### src/rtl/async_mem_pkg.sv
// rtl/async_mem_pkg.sv - shared state encoding and defaults for the async SRAM-bus Wishbone master
// Purpose: state enum and parameter defaults shared by async_mem_wb_master and wb_cycle_timer.
// Ports: none (package).
package async_mem_pkg;

    typedef enum logic [2:0] {
        ST_IDLE    = 3'd0,
        ST_ARMED   = 3'd1,
        ST_WR_WAIT = 3'd2,
        ST_RD_REQ  = 3'd3,
        ST_RD_HOLD = 3'd4,
        ST_WR_REQ  = 3'd5
    } state_t;

    localparam int          TO_CYC_DEF   = 255;
    localparam logic [31:0] ERR_DATA_DEF = 32'hDEAD_BEEF;

endpackage

### src/rtl/async_mem_wb_master_timer.sv
// rtl/async_mem_wb_master_timer.sv - Wishbone cycle watchdog counter
// Purpose: counts cycles while wb_cyc is high and flags expiry at TO_CYC.
// Ports: clk, rst (async, active-high); i_run = current wb_cyc level;
//        o_expired = high during the cycle where the count reaches TO_CYC.
module wb_cycle_timer #(
    parameter int TO_CYC = 255
) (
    input  logic clk,
    input  logic rst,
    input  logic i_run,
    output logic o_expired
);
    localparam int CW = $clog2(TO_CYC + 1);

    logic [CW-1:0] r_cnt;

    // Held at zero whenever cyc is low, so every cycle starts counting from 0.
    always_ff @(posedge clk or posedge rst) begin
        if (rst) begin
            r_cnt <= '0;
        end else if (i_run) begin
            r_cnt <= r_cnt + 1'b1;
        end else begin
            r_cnt <= '0;
        end
    end

    // Count values 0..TO_CYC give at most TO_CYC+1 cycles of cyc high.
    assign o_expired = i_run && (r_cnt == CW'(TO_CYC));

endmodule

### src/rtl/async_mem_wb_master.sv
// rtl/async_mem_wb_master.sv - async SRAM-style host access to Wishbone classic master
// Purpose: turns each synchronised host access into one Wishbone classic cycle,
//          returns read data and wait to the host pads, posts writes with one
//          queued follow-on access.
// Ports: clk/rst; host edge pulses ce_fall/ce_rise/we_rise and levels we_n_s/oe_n_s;
//        host address/data/byte-enables in; mem_data_o/mem_data_oe/mem_wait out;
//        Wishbone master wb_*; err_o pulse on bus error or timeout.
module async_mem_wb_master
    import async_mem_pkg::*;
#(
    parameter int          AW       = 32,
    parameter int          DW       = 32,
    parameter int          TO_CYC   = TO_CYC_DEF,
    parameter logic [31:0] ERR_DATA = ERR_DATA_DEF
) (
    input  logic            clk,
    input  logic            rst,
    input  logic            ce_fall,
    input  logic            ce_rise,
    input  logic            we_rise,
    input  logic            we_n_s,
    input  logic            oe_n_s,
    input  logic [AW-1:0]   mem_addr_i,
    input  logic [DW-1:0]   mem_data_i,
    input  logic [DW/8-1:0] mem_be_n_i,
    output logic [DW-1:0]   mem_data_o,
    output logic            mem_data_oe,
    output logic            mem_wait,
    output logic [AW-1:0]   wb_adr_o,
    output logic [DW-1:0]   wb_dat_o,
    output logic [DW/8-1:0] wb_sel_o,
    output logic            wb_we_o,
    output logic            wb_cyc_o,
    output logic            wb_stb_o,
    input  logic [DW-1:0]   wb_dat_i,
    input  logic            wb_ack_i,
    input  logic            wb_err_i,
    output logic            err_o
);
    localparam logic [DW-1:0] L_ERR_DATA = DW'(ERR_DATA);

    state_t            r_state, w_state;
    logic [AW-1:0]     r_wb_adr, w_wb_adr, r_shadow, w_shadow;
    logic [DW-1:0]     r_wb_dat, w_wb_dat, r_mem_data, w_mem_data;
    logic [DW/8-1:0]   r_wb_sel, w_wb_sel;
    logic              r_wb_we, w_wb_we, r_wb_cyc, w_wb_cyc;
    logic              r_oe, w_oe, r_wait, w_wait, r_err, w_err;
    logic              r_pend, w_pend, r_abort, w_abort;
    logic              w_expired, w_bad, w_term;

    wb_cycle_timer #(.TO_CYC(TO_CYC)) u_timer (
        .clk       (clk),
        .rst       (rst),
        .i_run     (r_wb_cyc),
        .o_expired (w_expired)
    );

    // err wins over a simultaneous ack.
    assign w_bad  = wb_err_i || w_expired;
    assign w_term = wb_ack_i || w_bad;

    always_ff @(posedge clk or posedge rst) begin
        if (rst) begin
            r_state    <= ST_IDLE;
            r_wb_adr   <= '0;
            r_shadow   <= '0;
            r_wb_dat   <= '0;
            r_mem_data <= '0;
            r_wb_sel   <= '0;
            r_wb_we    <= 1'b0;
            r_wb_cyc   <= 1'b0;
            r_oe       <= 1'b0;
            r_wait     <= 1'b0;
            r_err      <= 1'b0;
            r_pend     <= 1'b0;
            r_abort    <= 1'b0;
        end else begin
            r_state    <= w_state;
            r_wb_adr   <= w_wb_adr;
            r_shadow   <= w_shadow;
            r_wb_dat   <= w_wb_dat;
            r_mem_data <= w_mem_data;
            r_wb_sel   <= w_wb_sel;
            r_wb_we    <= w_wb_we;
            r_wb_cyc   <= w_wb_cyc;
            r_oe       <= w_oe;
            r_wait     <= w_wait;
            r_err      <= w_err;
            r_pend     <= w_pend;
            r_abort    <= w_abort;
        end
    end

    always_comb begin
        w_state    = r_state;
        w_wb_adr   = r_wb_adr;
        w_shadow   = r_shadow;
        w_wb_dat   = r_wb_dat;
        w_mem_data = r_mem_data;
        w_wb_sel   = r_wb_sel;
        w_wb_we    = r_wb_we;
        w_wb_cyc   = r_wb_cyc;
        w_oe       = 1'b0;
        w_err      = 1'b0;
        w_pend     = r_pend;
        w_abort    = r_abort;

        case (r_state)
            ST_IDLE: begin
                if (ce_fall) begin
                    w_wb_adr = mem_addr_i;
                    w_state  = ST_ARMED;
                end
            end
            ST_ARMED: begin
                if (ce_rise) begin
                    w_state = ST_IDLE;
                end else if (!we_n_s) begin
                    w_state = ST_WR_WAIT;
                end else if (!oe_n_s) begin
                    w_wb_cyc = 1'b1;
                    w_wb_we  = 1'b0;
                    w_wb_sel = ~mem_be_n_i;
                    w_abort  = 1'b0;
                    w_state  = ST_RD_REQ;
                end
            end
            ST_WR_WAIT: begin
                if (we_rise || ce_rise) begin
                    w_wb_dat = mem_data_i;
                    w_wb_sel = ~mem_be_n_i;
                    w_wb_cyc = 1'b1;
                    w_wb_we  = 1'b1;
                    w_pend   = 1'b0;
                    w_state  = ST_WR_REQ;
                end
            end
            ST_RD_REQ: begin
                if (ce_rise) begin
                    w_abort = 1'b1;
                end
                if (w_term) begin
                    w_wb_cyc = 1'b0;
                    w_err    = w_bad;
                    w_abort  = 1'b0;
                    // A host that already let go gets nothing; keep the old pad data.
                    if (r_abort || ce_rise) begin
                        w_state = ST_IDLE;
                    end else begin
                        w_mem_data = w_bad ? L_ERR_DATA : wb_dat_i;
                        w_state    = ST_RD_HOLD;
                    end
                end
            end
            ST_RD_HOLD: begin
                if (ce_rise) begin
                    w_state = ST_IDLE;
                end else begin
                    w_oe = ~oe_n_s;
                end
            end
            ST_WR_REQ: begin
                // Second host access arriving while the write is still on the bus.
                if (ce_fall) begin
                    w_pend   = 1'b1;
                    w_shadow = mem_addr_i;
                end
                if (ce_rise && r_pend) begin
                    w_pend = 1'b0;
                end
                if (w_term) begin
                    w_wb_cyc = 1'b0;
                    w_wb_we  = 1'b0;
                    w_err    = w_bad;
                    if (w_pend) begin
                        w_wb_adr = w_shadow;
                        w_pend   = 1'b0;
                        w_state  = ST_ARMED;
                    end else begin
                        w_state = ST_IDLE;
                    end
                end
            end
            default: begin
                w_wb_cyc = 1'b0;
                w_state  = ST_IDLE;
            end
        endcase

        // Host stalls only while an access is decided or a read is outstanding.
        w_wait = (w_state == ST_ARMED) || (w_state == ST_RD_REQ);
    end

    assign mem_data_o  = r_mem_data;
    assign mem_data_oe = r_oe;
    assign mem_wait    = r_wait;
    assign wb_adr_o    = r_wb_adr;
    assign wb_dat_o    = r_wb_dat;
    assign wb_sel_o    = r_wb_sel;
    assign wb_we_o     = r_wb_we;
    assign wb_cyc_o    = r_wb_cyc;
    assign wb_stb_o    = r_wb_cyc;
    assign err_o       = r_err;

endmodule

### config.mk
export PLATFORM = asap7
export DESIGN_NAME = async_mem_wb_master
export DESIGN_NICKNAME = d
export VERILOG_FILES = /design/src/rtl/async_mem_pkg.sv /design/src/rtl/async_mem_wb_master_timer.sv /design/src/rtl/async_mem_wb_master.sv
export SDC_FILE = /design/constraint.sdc
export NUM_CORES = 1
export LEC_CHECK = 0
export ABC_AREA = 1
export BUFFER_PORTS_ARGS = -buffer_cell BUFx4_ASAP7_75t_R
export CAP_MARGIN = 20
export CORE_MARGIN = 1
export CORE_UTILIZATION = 30
export CORNER = TC
export CTS_CLUSTER_SIZE = 12
export DETAILED_ROUTE_END_ITERATION = 10
export GPL_TIMING_DRIVEN = 0
export PLACE_DENSITY = 0.51
export REMOVE_ABC_BUFFERS = 1
export SLEW_MARGIN = 40
export SYNTH_ARGS = -nofsm -noshare
export SYNTH_HDL_FRONTEND = slang
export SYNTH_SLANG_ARGS = --single-unit
### constraint.sdc
# times in ps, capacitances in fF
create_clock -name clk -period 940 [get_ports clk]
set_input_delay 47 -clock clk [delete_from_list [all_inputs] [get_ports clk]]
set_output_delay 47 -clock clk [all_outputs]
set_load 5 [all_outputs]
==> run summary, run 1 <==
The quantity of I/O buffers inserted on ports came out at 214. The critical-path maximum fanout came out at 11. Sorting the synthesized cells by area gives the leading types as DFFASRHQNx1, AO21x1, NOR2x1. The signal on the critical path passes through NOR2x2 > AND2x4 > AOI21x1 > NAND2x2 > NAND2x1 > BUFx4f > BUFx6f > BUFx6f > BUFx6f > NOR2x1 > AO21x1.

Setup repair after global routing left no endpoint under its margin. In the final design database the tool counted 1426 nets. Internal power comes to between 0.0006 and 0.0007 W. The area growth from synthesis to final layout came out at 37.8%. The delay of the slowest cell on the worst path is approximately 76 ps. STA puts the critical path data required time at 1019 ps. The critical path is of the register to register type.

The portion of total power attributed to the clock network is 0.169. After routing the design area is 164 µm². The final number of hold-violating endpoints came out at 0. The number of gates resized after CTS was 0.

The synthesized area per cell came out at about 0.14 µm². The buffer cell driving the clock tree root is BUFx4. The final core utilization came out at 0.419. The die outline width came out at 21.9 µm. The routed wirelength normalized by instance count came out at 1.84 µm. The initial core utilization came out at 0.304. The tool flagged a number of max-cap violations equal to 0. The post-synthesis instance area came out at 119 µm². The synthesis warning total came out at 1. In this run the tightest slew margin relative to its limit is 0.443.

In the global route stage, M3 resource usage came out at 0.134. The final count of negative-setup-slack endpoints came out at 0. The setup TNS after final layout is 0 ps.

The combinational group share of total power came out at 0.524. The M4 track demand over resource came out at 0.0376. Clock-pin slew was measured on the worst setup and hold paths at 16 ps. The area after detailed placement came out at 152 µm². The M2 track utilization from global routing is 0.148.

The post-CTS setup repair buffer count came out at 0. The number of clock buffers inserted by TritonCTS came out at 17. The final weighted congestion of routability-driven global placement came out at roughly 0.54.

The die boundary height is 21.9 µm. The type of the tightest min-delay check is input pin to register. The number of global-route vias before repair came out at 8405. The achievable clock frequency is around 2300 MHz.

The final critical-path required period came out at 441 ps. Once routing completed, OpenROAD measured the worst setup slack at 499 ps. The number of distinct library cell variants in the gate-level netlist after synthesis is 25. The area of the multi-input gates is roughly 50 µm². The buffer depth of the longest clock path is 2. The critical path arrival came out at slightly above 500 ps. The wire length of the first global-routing pass came out at approximately 4300 µm.

Dividing total power by cell area gives a power density of around 6600 nW/µm². Counting stages on the worst path, the most repeated cell is BUFx6f. The final-layout fill cell count came out at between 2000 and 2500.

For this run, the register share of the synthesized area comes to 0.477. The sum of overflow across all layers after global routing is 0. For this run, the detailed router's first-pass iteration total came to 3. The die area came out at 481 µm². The post-route DRC violation count came out at 0. Counting flops and latches in the post-synthesis netlist gives 150. STA classifies the critical path startpoint as a register. The share of the cycle needed by the critical path after routing came out at 0.469. The deepest level of the CTS H-tree came out at 4. STA classifies the critical path endpoint as a register. Of the post-synthesis cell area, the dominant cell type holds 0.477. The flow ran to the end, and the final reports show no timing, DRC or antenna violations.

The share of power burned in registers is 0.307. The violation count after the first detailed-routing iteration came out at approximately 100. Overall power consumption after layout is estimated at 0.00109 W. The standard cell with the maximum stage delay on the critical path is DFFASRHQNx1. The combined global-route utilization of all metal layers is 0.0706.

The clock skew after layout came out at 5.37 ps. At the pin with the least slew margin, the transition time is 178 ps. For the worst-skew pair, the clock arrives at the later sink with an insertion delay of between 80 and 90 ps. The maximum vdd ir drop is approximately 1.6 mV. The switching power summed over all nets is 0.000434 W.

The switching share of total power came out at 0.398. Entering global routing, the biggest net connects 67 pins. In this run the static leakage power is 129 nW. Among all flip-flop cells after synthesis, the most frequent one is DFFASRHQNx1. TritonCTS built the clock tree.

The overall via count from detail_route came out at 8815. The number of slew-limit violations in the final report is 0. In the final layout, the share of cells above drive strength 1 is 0.342. The cell accounting for the most synthesized area is DFFASRHQNx1.

The antenna diode instance count came out at 0. The flip-flop and latch area came out at 56.9 µm². After floorplanning, the core was sized to cover 392 µm². In this run the core area contains 73 standard-cell rows. The sink count of the clock tree came out at 150. The peak-usage layer in the global routing report is M2. Timing analysis after detailed placement gives a worst setup slack of 496 ps. The number of standard cells after synthesis is 864.

Once detailed placement completed, the half-perimeter wirelength came to approximately 2000 µm. The final layout contains routed wiring with a total length of between 2000 and 3000 µm. The number of nets with antenna violations after routing is 0.

The proportion of synthesized flip-flops having asynchronous set or reset came out at 1.00. The boundary pin count is approximately 220. Dividing the detail-routed via count by the number of cells gives 5.97.
==> power by group through the flow <==
stage	Clock, W	Sequential, W	Combinational, W
finish	0.000185	0.000335	0.000572
global route	0.000195	0.000339	0.000600
CTS	0.000190	0.000335	0.000579
detailed placement	0	0.000339	0.000571
global placement	0	0.000340	0.000555
floorplan	0	0.000336	0.000396
==> synthesized netlist by cell type, types with 2 or more instances <==
library cell  number
AND2x2            37
AND3x1            46
AO21x1           171
AOI21x1            2
BUFx12f            6
BUFx2             37
BUFx4              3
BUFx4f             2
BUFx6f             6
DFFASRHQNx1      150
INVx1            157
NAND2x1           20
NAND2x2           31
NAND3x1           33
NOR2x1           105
OA21x2             6
OAI21x1           40
OR3x1              5
==> registers in the layout, indices dropped and copies added (netlist names) <==
signal,cells
r_state,3
mem_data_o,32
u_timer.r_cnt,8
wb_cyc_o,1
wb_we_o,1
mem_wait,1
wb_dat_o,32
r_shadow,32
wb_sel_o,4
wb_adr_o,32
err_o,1
r_abort,1
mem_data_oe,1
r_pend,1
==> cell type report <==
class / count / share of cell area
Tap cell: 146 / 0.0259
Multi-Input combinational cell: 500 / 0.301
Clock buffer: 24 / 0.0287
Timing Repair Buffer: 339 / 0.209
Clock inverter: 8 / 0.00426
Sequential cell: 150 / 0.346
Tie cell: 150 / 0.0400
Inverter: 159 / 0.0442
==> final timing paths <==
path,cells after the start,startpoint,to,slack (ps)
min in group asynchronous,4,rst,mem_data_o[1],14
setup / recovery,11,u_timer.r_cnt[0],mem_data_o[22],499
hold / removal,4,wb_dat_i[13],mem_data_o[13],6
setup reg to reg,11,u_timer.r_cnt[0],mem_data_o[22],499
max in group asynchronous,6,rst,wb_adr_o[11],802
hold reg to reg,3,wb_we_o,wb_we_o,67
==> worst max-delay path, delay by kind of cell (launching register included) <==
kind            cells  cell delay, ps
simple gates        5             159
flops               1              76
compound gates      2              83
buf+inv             4             107
==> cell families (layout without fill, tap and decap cells) <==
kind of cell / after synthesis / in the layout / synth area share
AOI/OAI and AO/OA: 219 / 219 / 0.172
buffers and inverters: 213 / 530 / 0.107
DFF: 150 / 150 / 0.477
and+or+nand+nor: 281 / 281 / 0.243
other: 1 / 150 / 0.000367
==> per-layer routing <==
metal / wire (µm) / part of all wire / vias to the layer above
M7: 0 / 0 / -
M6: 0 / 0 / 0
M5: 128 / 0.047 / 0
M4: 271 / 0.10 / 130
M3: 1260 / 0.47 / 402
M2: 1050 / 0.39 / 4834
M1: - / - / 3449
==> through the flow <==
stage,hold WS [ps],std cells
floorplan,60.9,959
global placement,66.2,1319
detailed placement,67.4,1354
CTS,0.149,1467
global route,0.0842,1476
finish,6.32,1476
==> cell usage in the layout, fill, tap and decap left out <==
cell and instances:
AND2x2 37, AND2x4 1, AND3x1 46, AO21x1 170, AO21x2 1, AOI21x1 2
BUFx10 21, BUFx12 1, BUFx12f 1, BUFx16f 6, BUFx2 90, BUFx3 2
BUFx4 215, BUFx4f 11, BUFx6f 13, BUFx8 3, DFFASRHQNx1 150, INVx1 153
INVx11 1, INVx2 2, INVx3 3, INVx4 6, INVx5 1, INVx6 1
NAND2x1 20, NAND2x2 31, NAND3x1 33, NOR2x1 105, NOR2x2 1, NOR3x1 1
OA21x2 6, OAI21x1 40, OR2x2 1, OR3x1 5, TIEHIx1 150
==> timing repair <==
| item | CTS | global route |
|---|---|---|
| setup endpoints to repair | 0 | 0 |
| hold buffers | 81 | 9 |
| endpoints found under the hold margin | 103 | 9 |
(Power assumes the default switching activity.)
==> run 2: changes to the inputs <==
--- a/config.mk
+++ b/config.mk
@@ -14,7 +14,7 @@
 export CTS_CLUSTER_SIZE = 12
 export DETAILED_ROUTE_END_ITERATION = 10
 export GPL_TIMING_DRIVEN = 0
-export PLACE_DENSITY = 0.51
+export PLACE_DENSITY = 0.53
 export REMOVE_ABC_BUFFERS = 1
 export SLEW_MARGIN = 40
 export SYNTH_ARGS = -nofsm -noshare
==> constraint.sdc (replaced) <==
# times in ps, capacitances in fF
create_clock -name clk -period 375 [get_ports clk]
set_input_delay 18.75 -clock clk [delete_from_list [all_inputs] [get_ports clk]]
set_output_delay 18.75 -clock clk [all_outputs]
set_load 5 [all_outputs]
==> run 2 against run 1 <==
Non-clock buffer count increased by 170. First-iteration DRC count increased by 57%. Clock skew decreased by 0.42 ps. Register-to-register slack got worse by 480 ps.
==> run summary, run 2 (synthesized netlist as in run 1, its figures left out) <==
The total power came to 0.00277 W (+150%). The library cell used most frequently in the layout, excluding fill and tap cells, is BUFx2. The run finished with clean final reports. The combinational group share of total power came out at 0.537 (+0.013). The maximum vdd ir drop is 4.11 mV (+150%). TritonCTS built the clock tree.

The final weighted congestion of routability-driven global placement came to 0.526 (-2.4%). The sum of overflow across all layers after global routing came to 0 (unchanged). The cell count after placement is 1356 (+0.15%). The achievable clock frequency came out at 2800 MHz (+23%).

The reported leakage power is 143 nW (+11%). The worst-skew pair later-pin latency came out at 87 ps (about the same). The reg-to-reg setup timing slack came out at 17 ps (-481 ps). The worst slew margin relative to its limit is 0.444 (+0.000586). The switching share of total power was 0.403 (+0.00475). The library cells used most frequently in the layout, excluding fill and tap cells, are BUFx2, BUFx4, AO21x1. The number of nets in the layout is 1596 (+12%). The worst min-delay path endpoint is wb_adr_o[1]. The area growth from synthesis to final layout is 48.5%. The number of cell rows came out at 73 (unchanged). The overall via count from detail_route is 9514 (+7.9%).

The final number of hold-violating endpoints came out at 0 (unchanged). The final standard cell count with taps included and fillers excluded came out at 1646 (+12%). The clock transition at the registers of the reported paths came out at 17 ps (about the same).

The first-pass iteration count of the detailed router came out at 3 (unchanged). The die outline width is 21.9 µm (unchanged). The type of the tightest min-delay check is input pin to register.

The smallest hold slack came out at 10.1 ps (+3.80 ps). In this run the most critical hold path is launched from mem_addr_i[1]. On the critical path, the stage with the largest delay is an instance of DFFASRHQNx1.

The source of the worst register-to-register timing path is wb_cyc_o. The quantity of I/O buffers inserted on ports came out at 214 (unchanged). The antenna diode instance count came out at 0 (unchanged).

The required arrival time at the worst endpoint came out at 442 ps (-577 ps). Clock tree synthesis selected as its root buffer the cell BUFx4. The switching power summed over all nets is 0.00112 W (+160%).

The routed wirelength normalized by instance count was 1.76 µm (-4.1%). The violation count after the first detailed-routing iteration came to 155 (+57%). The number of nets with antenna violations after routing came out at 0 (unchanged). The max-cap check violation count came out at 0 (unchanged). The worst setup path is launched from a register. The initial core utilization is 0.304 (unchanged).

The die boundary height came out at 21.9 µm (unchanged). The proportion of layout cells with a drive suffix above 1 came out at 0.417 (+0.0752). The die area is 481 µm² (unchanged). The wire length of the first global-routing pass came to 4640 µm (+8.1%). The final critical-path required period came out at 358 ps (-83.6 ps). The overall routed net length came out at 2900 µm (+7.0%). The combined global-route utilization of all metal layers is 0.0754 (+0.00482).

The critical path arrival came to 424 ps (-95 ps). The half-perimeter wire length after placement was 2030 µm (+1.2%). The worst setup path is of the register to register kind. The instance count along the most critical hold path is 6 (+2). The share of the cycle needed by the critical path after routing is 0.954 (+0.484). The number of slew-limit violations in the final report came out at 0 (unchanged).

Traced cell by cell, the critical path runs through OR2x2 > NOR2x1 > AOI21x1 > BUFx3 > AO21x2 > BUFx12 > BUFx10 > NAND3x1 > NAND2x2. The actual transition at the worst max-transition pin is 178 ps (-0.188 ps). The sink count of the clock tree was 150 (unchanged). The critical-path maximum fanout came out at 10 (-1).

The endpoint identified for the worst register-to-register timing path is wb_adr_o[17]. The clock skew after layout came out at 4.96 ps (-0.417 ps). The detailed-route vias per instance is 5.78 (-3.2%). The boundary pin count is 215 (unchanged).

Setup repair after global routing left no endpoint under its margin. The path depth of the worst reg2reg path came out at 9 (-2). The share of power burned in registers is 0.302 (-0.005).

The delay of the slowest cell on the worst path is 84 ps (+8 ps). The post-route DRC violation count was 0 (unchanged). The final count of negative-setup-slack endpoints is 0 (unchanged). The total core area came out at 392 µm² (unchanged). The deepest level of the CTS H-tree came out at 4 (unchanged). The worst setup path is captured at a register. The internal power consumption is 0.00166 W (+150%). The pin count of the biggest net entering global routing came out at 67 (unchanged). The number of clock buffers inserted by TritonCTS is 17 (unchanged). The buffer depth of the longest clock path came to 2 (unchanged). The portion of total power attributed to the clock network came to 0.161 (-0.008). The number of global-route vias before repair is 9378 (+12%). The power density relative to cell area was 15700 nW/µm² (+140%).
[run 2: cell count changes in the layout (fill, tap and decap cells not counted), sizes merged]
| cell | previous run | this run |
|---|---|---|
| INV | 167 | 169 |
| CKINVDC | 0 | 1 |
| BUF | 363 | 530 |
[run 2: metrics by stage]
stage | setup slack, ps | area [µm²] | setup TNS [ps] | util
5_1_grt | 2.58 | 177 | 0 | 0.452
3_5_place_dp | -42.9 | 153 | -618 | 0.390
2_1_floorplan | -272 | 120 | -22312 | -
4_1_cts | 3.58 | 177 | 0 | 0.451
3_3_place_gp | -444 | 146 | -66195 | 0.373
6_report | 17.4 | 177 | 0 | 0.452
[run 2: how the worst max path moves through the flow]
stage | startpoint | endpoint | slack (ps) | cells past startpoint
after floorplan | r_state[0] | r_state[0] | -272 | 6
after global placement | ce_fall | r_state[0] | -444 | 6
after detailed placement | wb_cyc_o | mem_data_o[9] | -43 | 10
after CTS | r_state[0] | wb_adr_o[17] | 4 | 9
after global routing | wb_cyc_o | wb_adr_o[17] | 3 | 9
final | wb_cyc_o | wb_adr_o[17] | 17 | 9
[run 2: timing repair]
item | CTS | global route
endpoints found under the hold margin | 290 | 1
gates resized for setup | 1 | 0
hold buffers | 253 | 1
gates cloned | 0 | 0
pin swaps | 1 | 0
endpoints found under the setup margin | 35 | 10
setup buffers | 2 | 2
[run 2: layout make-up]
| class | count | area (µm²) |
|---|---|---|
| fill | 2018 | 215 |
| sequential | 150 | 56.9 |
| multi-input combinational | 500 | 49.5 |
| timing repair buffer | 509 | 47.2 |
| inverter | 159 | 7.26 |
| tie | 150 | 6.56 |
| tap | 146 | 4.26 |
| clock buffer | 21 | 4.02 |
| clock inverter | 11 | 1.30 |
[run 2: worst max-delay path: cells and delay by family (launching register included)]
kind / cells / cell delay, ps
and+or+nand+nor: 4 / 77
DFF: 1 / 84
AOI/OAI and AO/OA: 2 / 68
buffers and inverters: 3 / 98
[run 2: per-layer routing]
layer	part of all wire	wire (µm)	track usage	up-vias
M3	0.46	1330	0.144	441
M6	0	0	0	0
M7	0	0	0	-
M1	-	-	-	3789
M5	0.038	110	0.0243	0
M2	0.40	1150	0.165	5155
M4	0.11	305	0.0384	129
[run 2: power groups by stage]
| stage | Clock [W] | Sequential, W | Combinational [W] |
|---|---|---|---|
| after floorplan | 0 | 0.000842 | 0.000992 |
| after global placement | 0 | 0.000852 | 0.00139 |
| after detailed placement | 0 | 0.000851 | 0.00143 |
| after CTS | 0.000458 | 0.000841 | 0.00150 |
| after global routing | 0.000473 | 0.000848 | 0.00156 |
| final | 0.000446 | 0.000838 | 0.00149 |
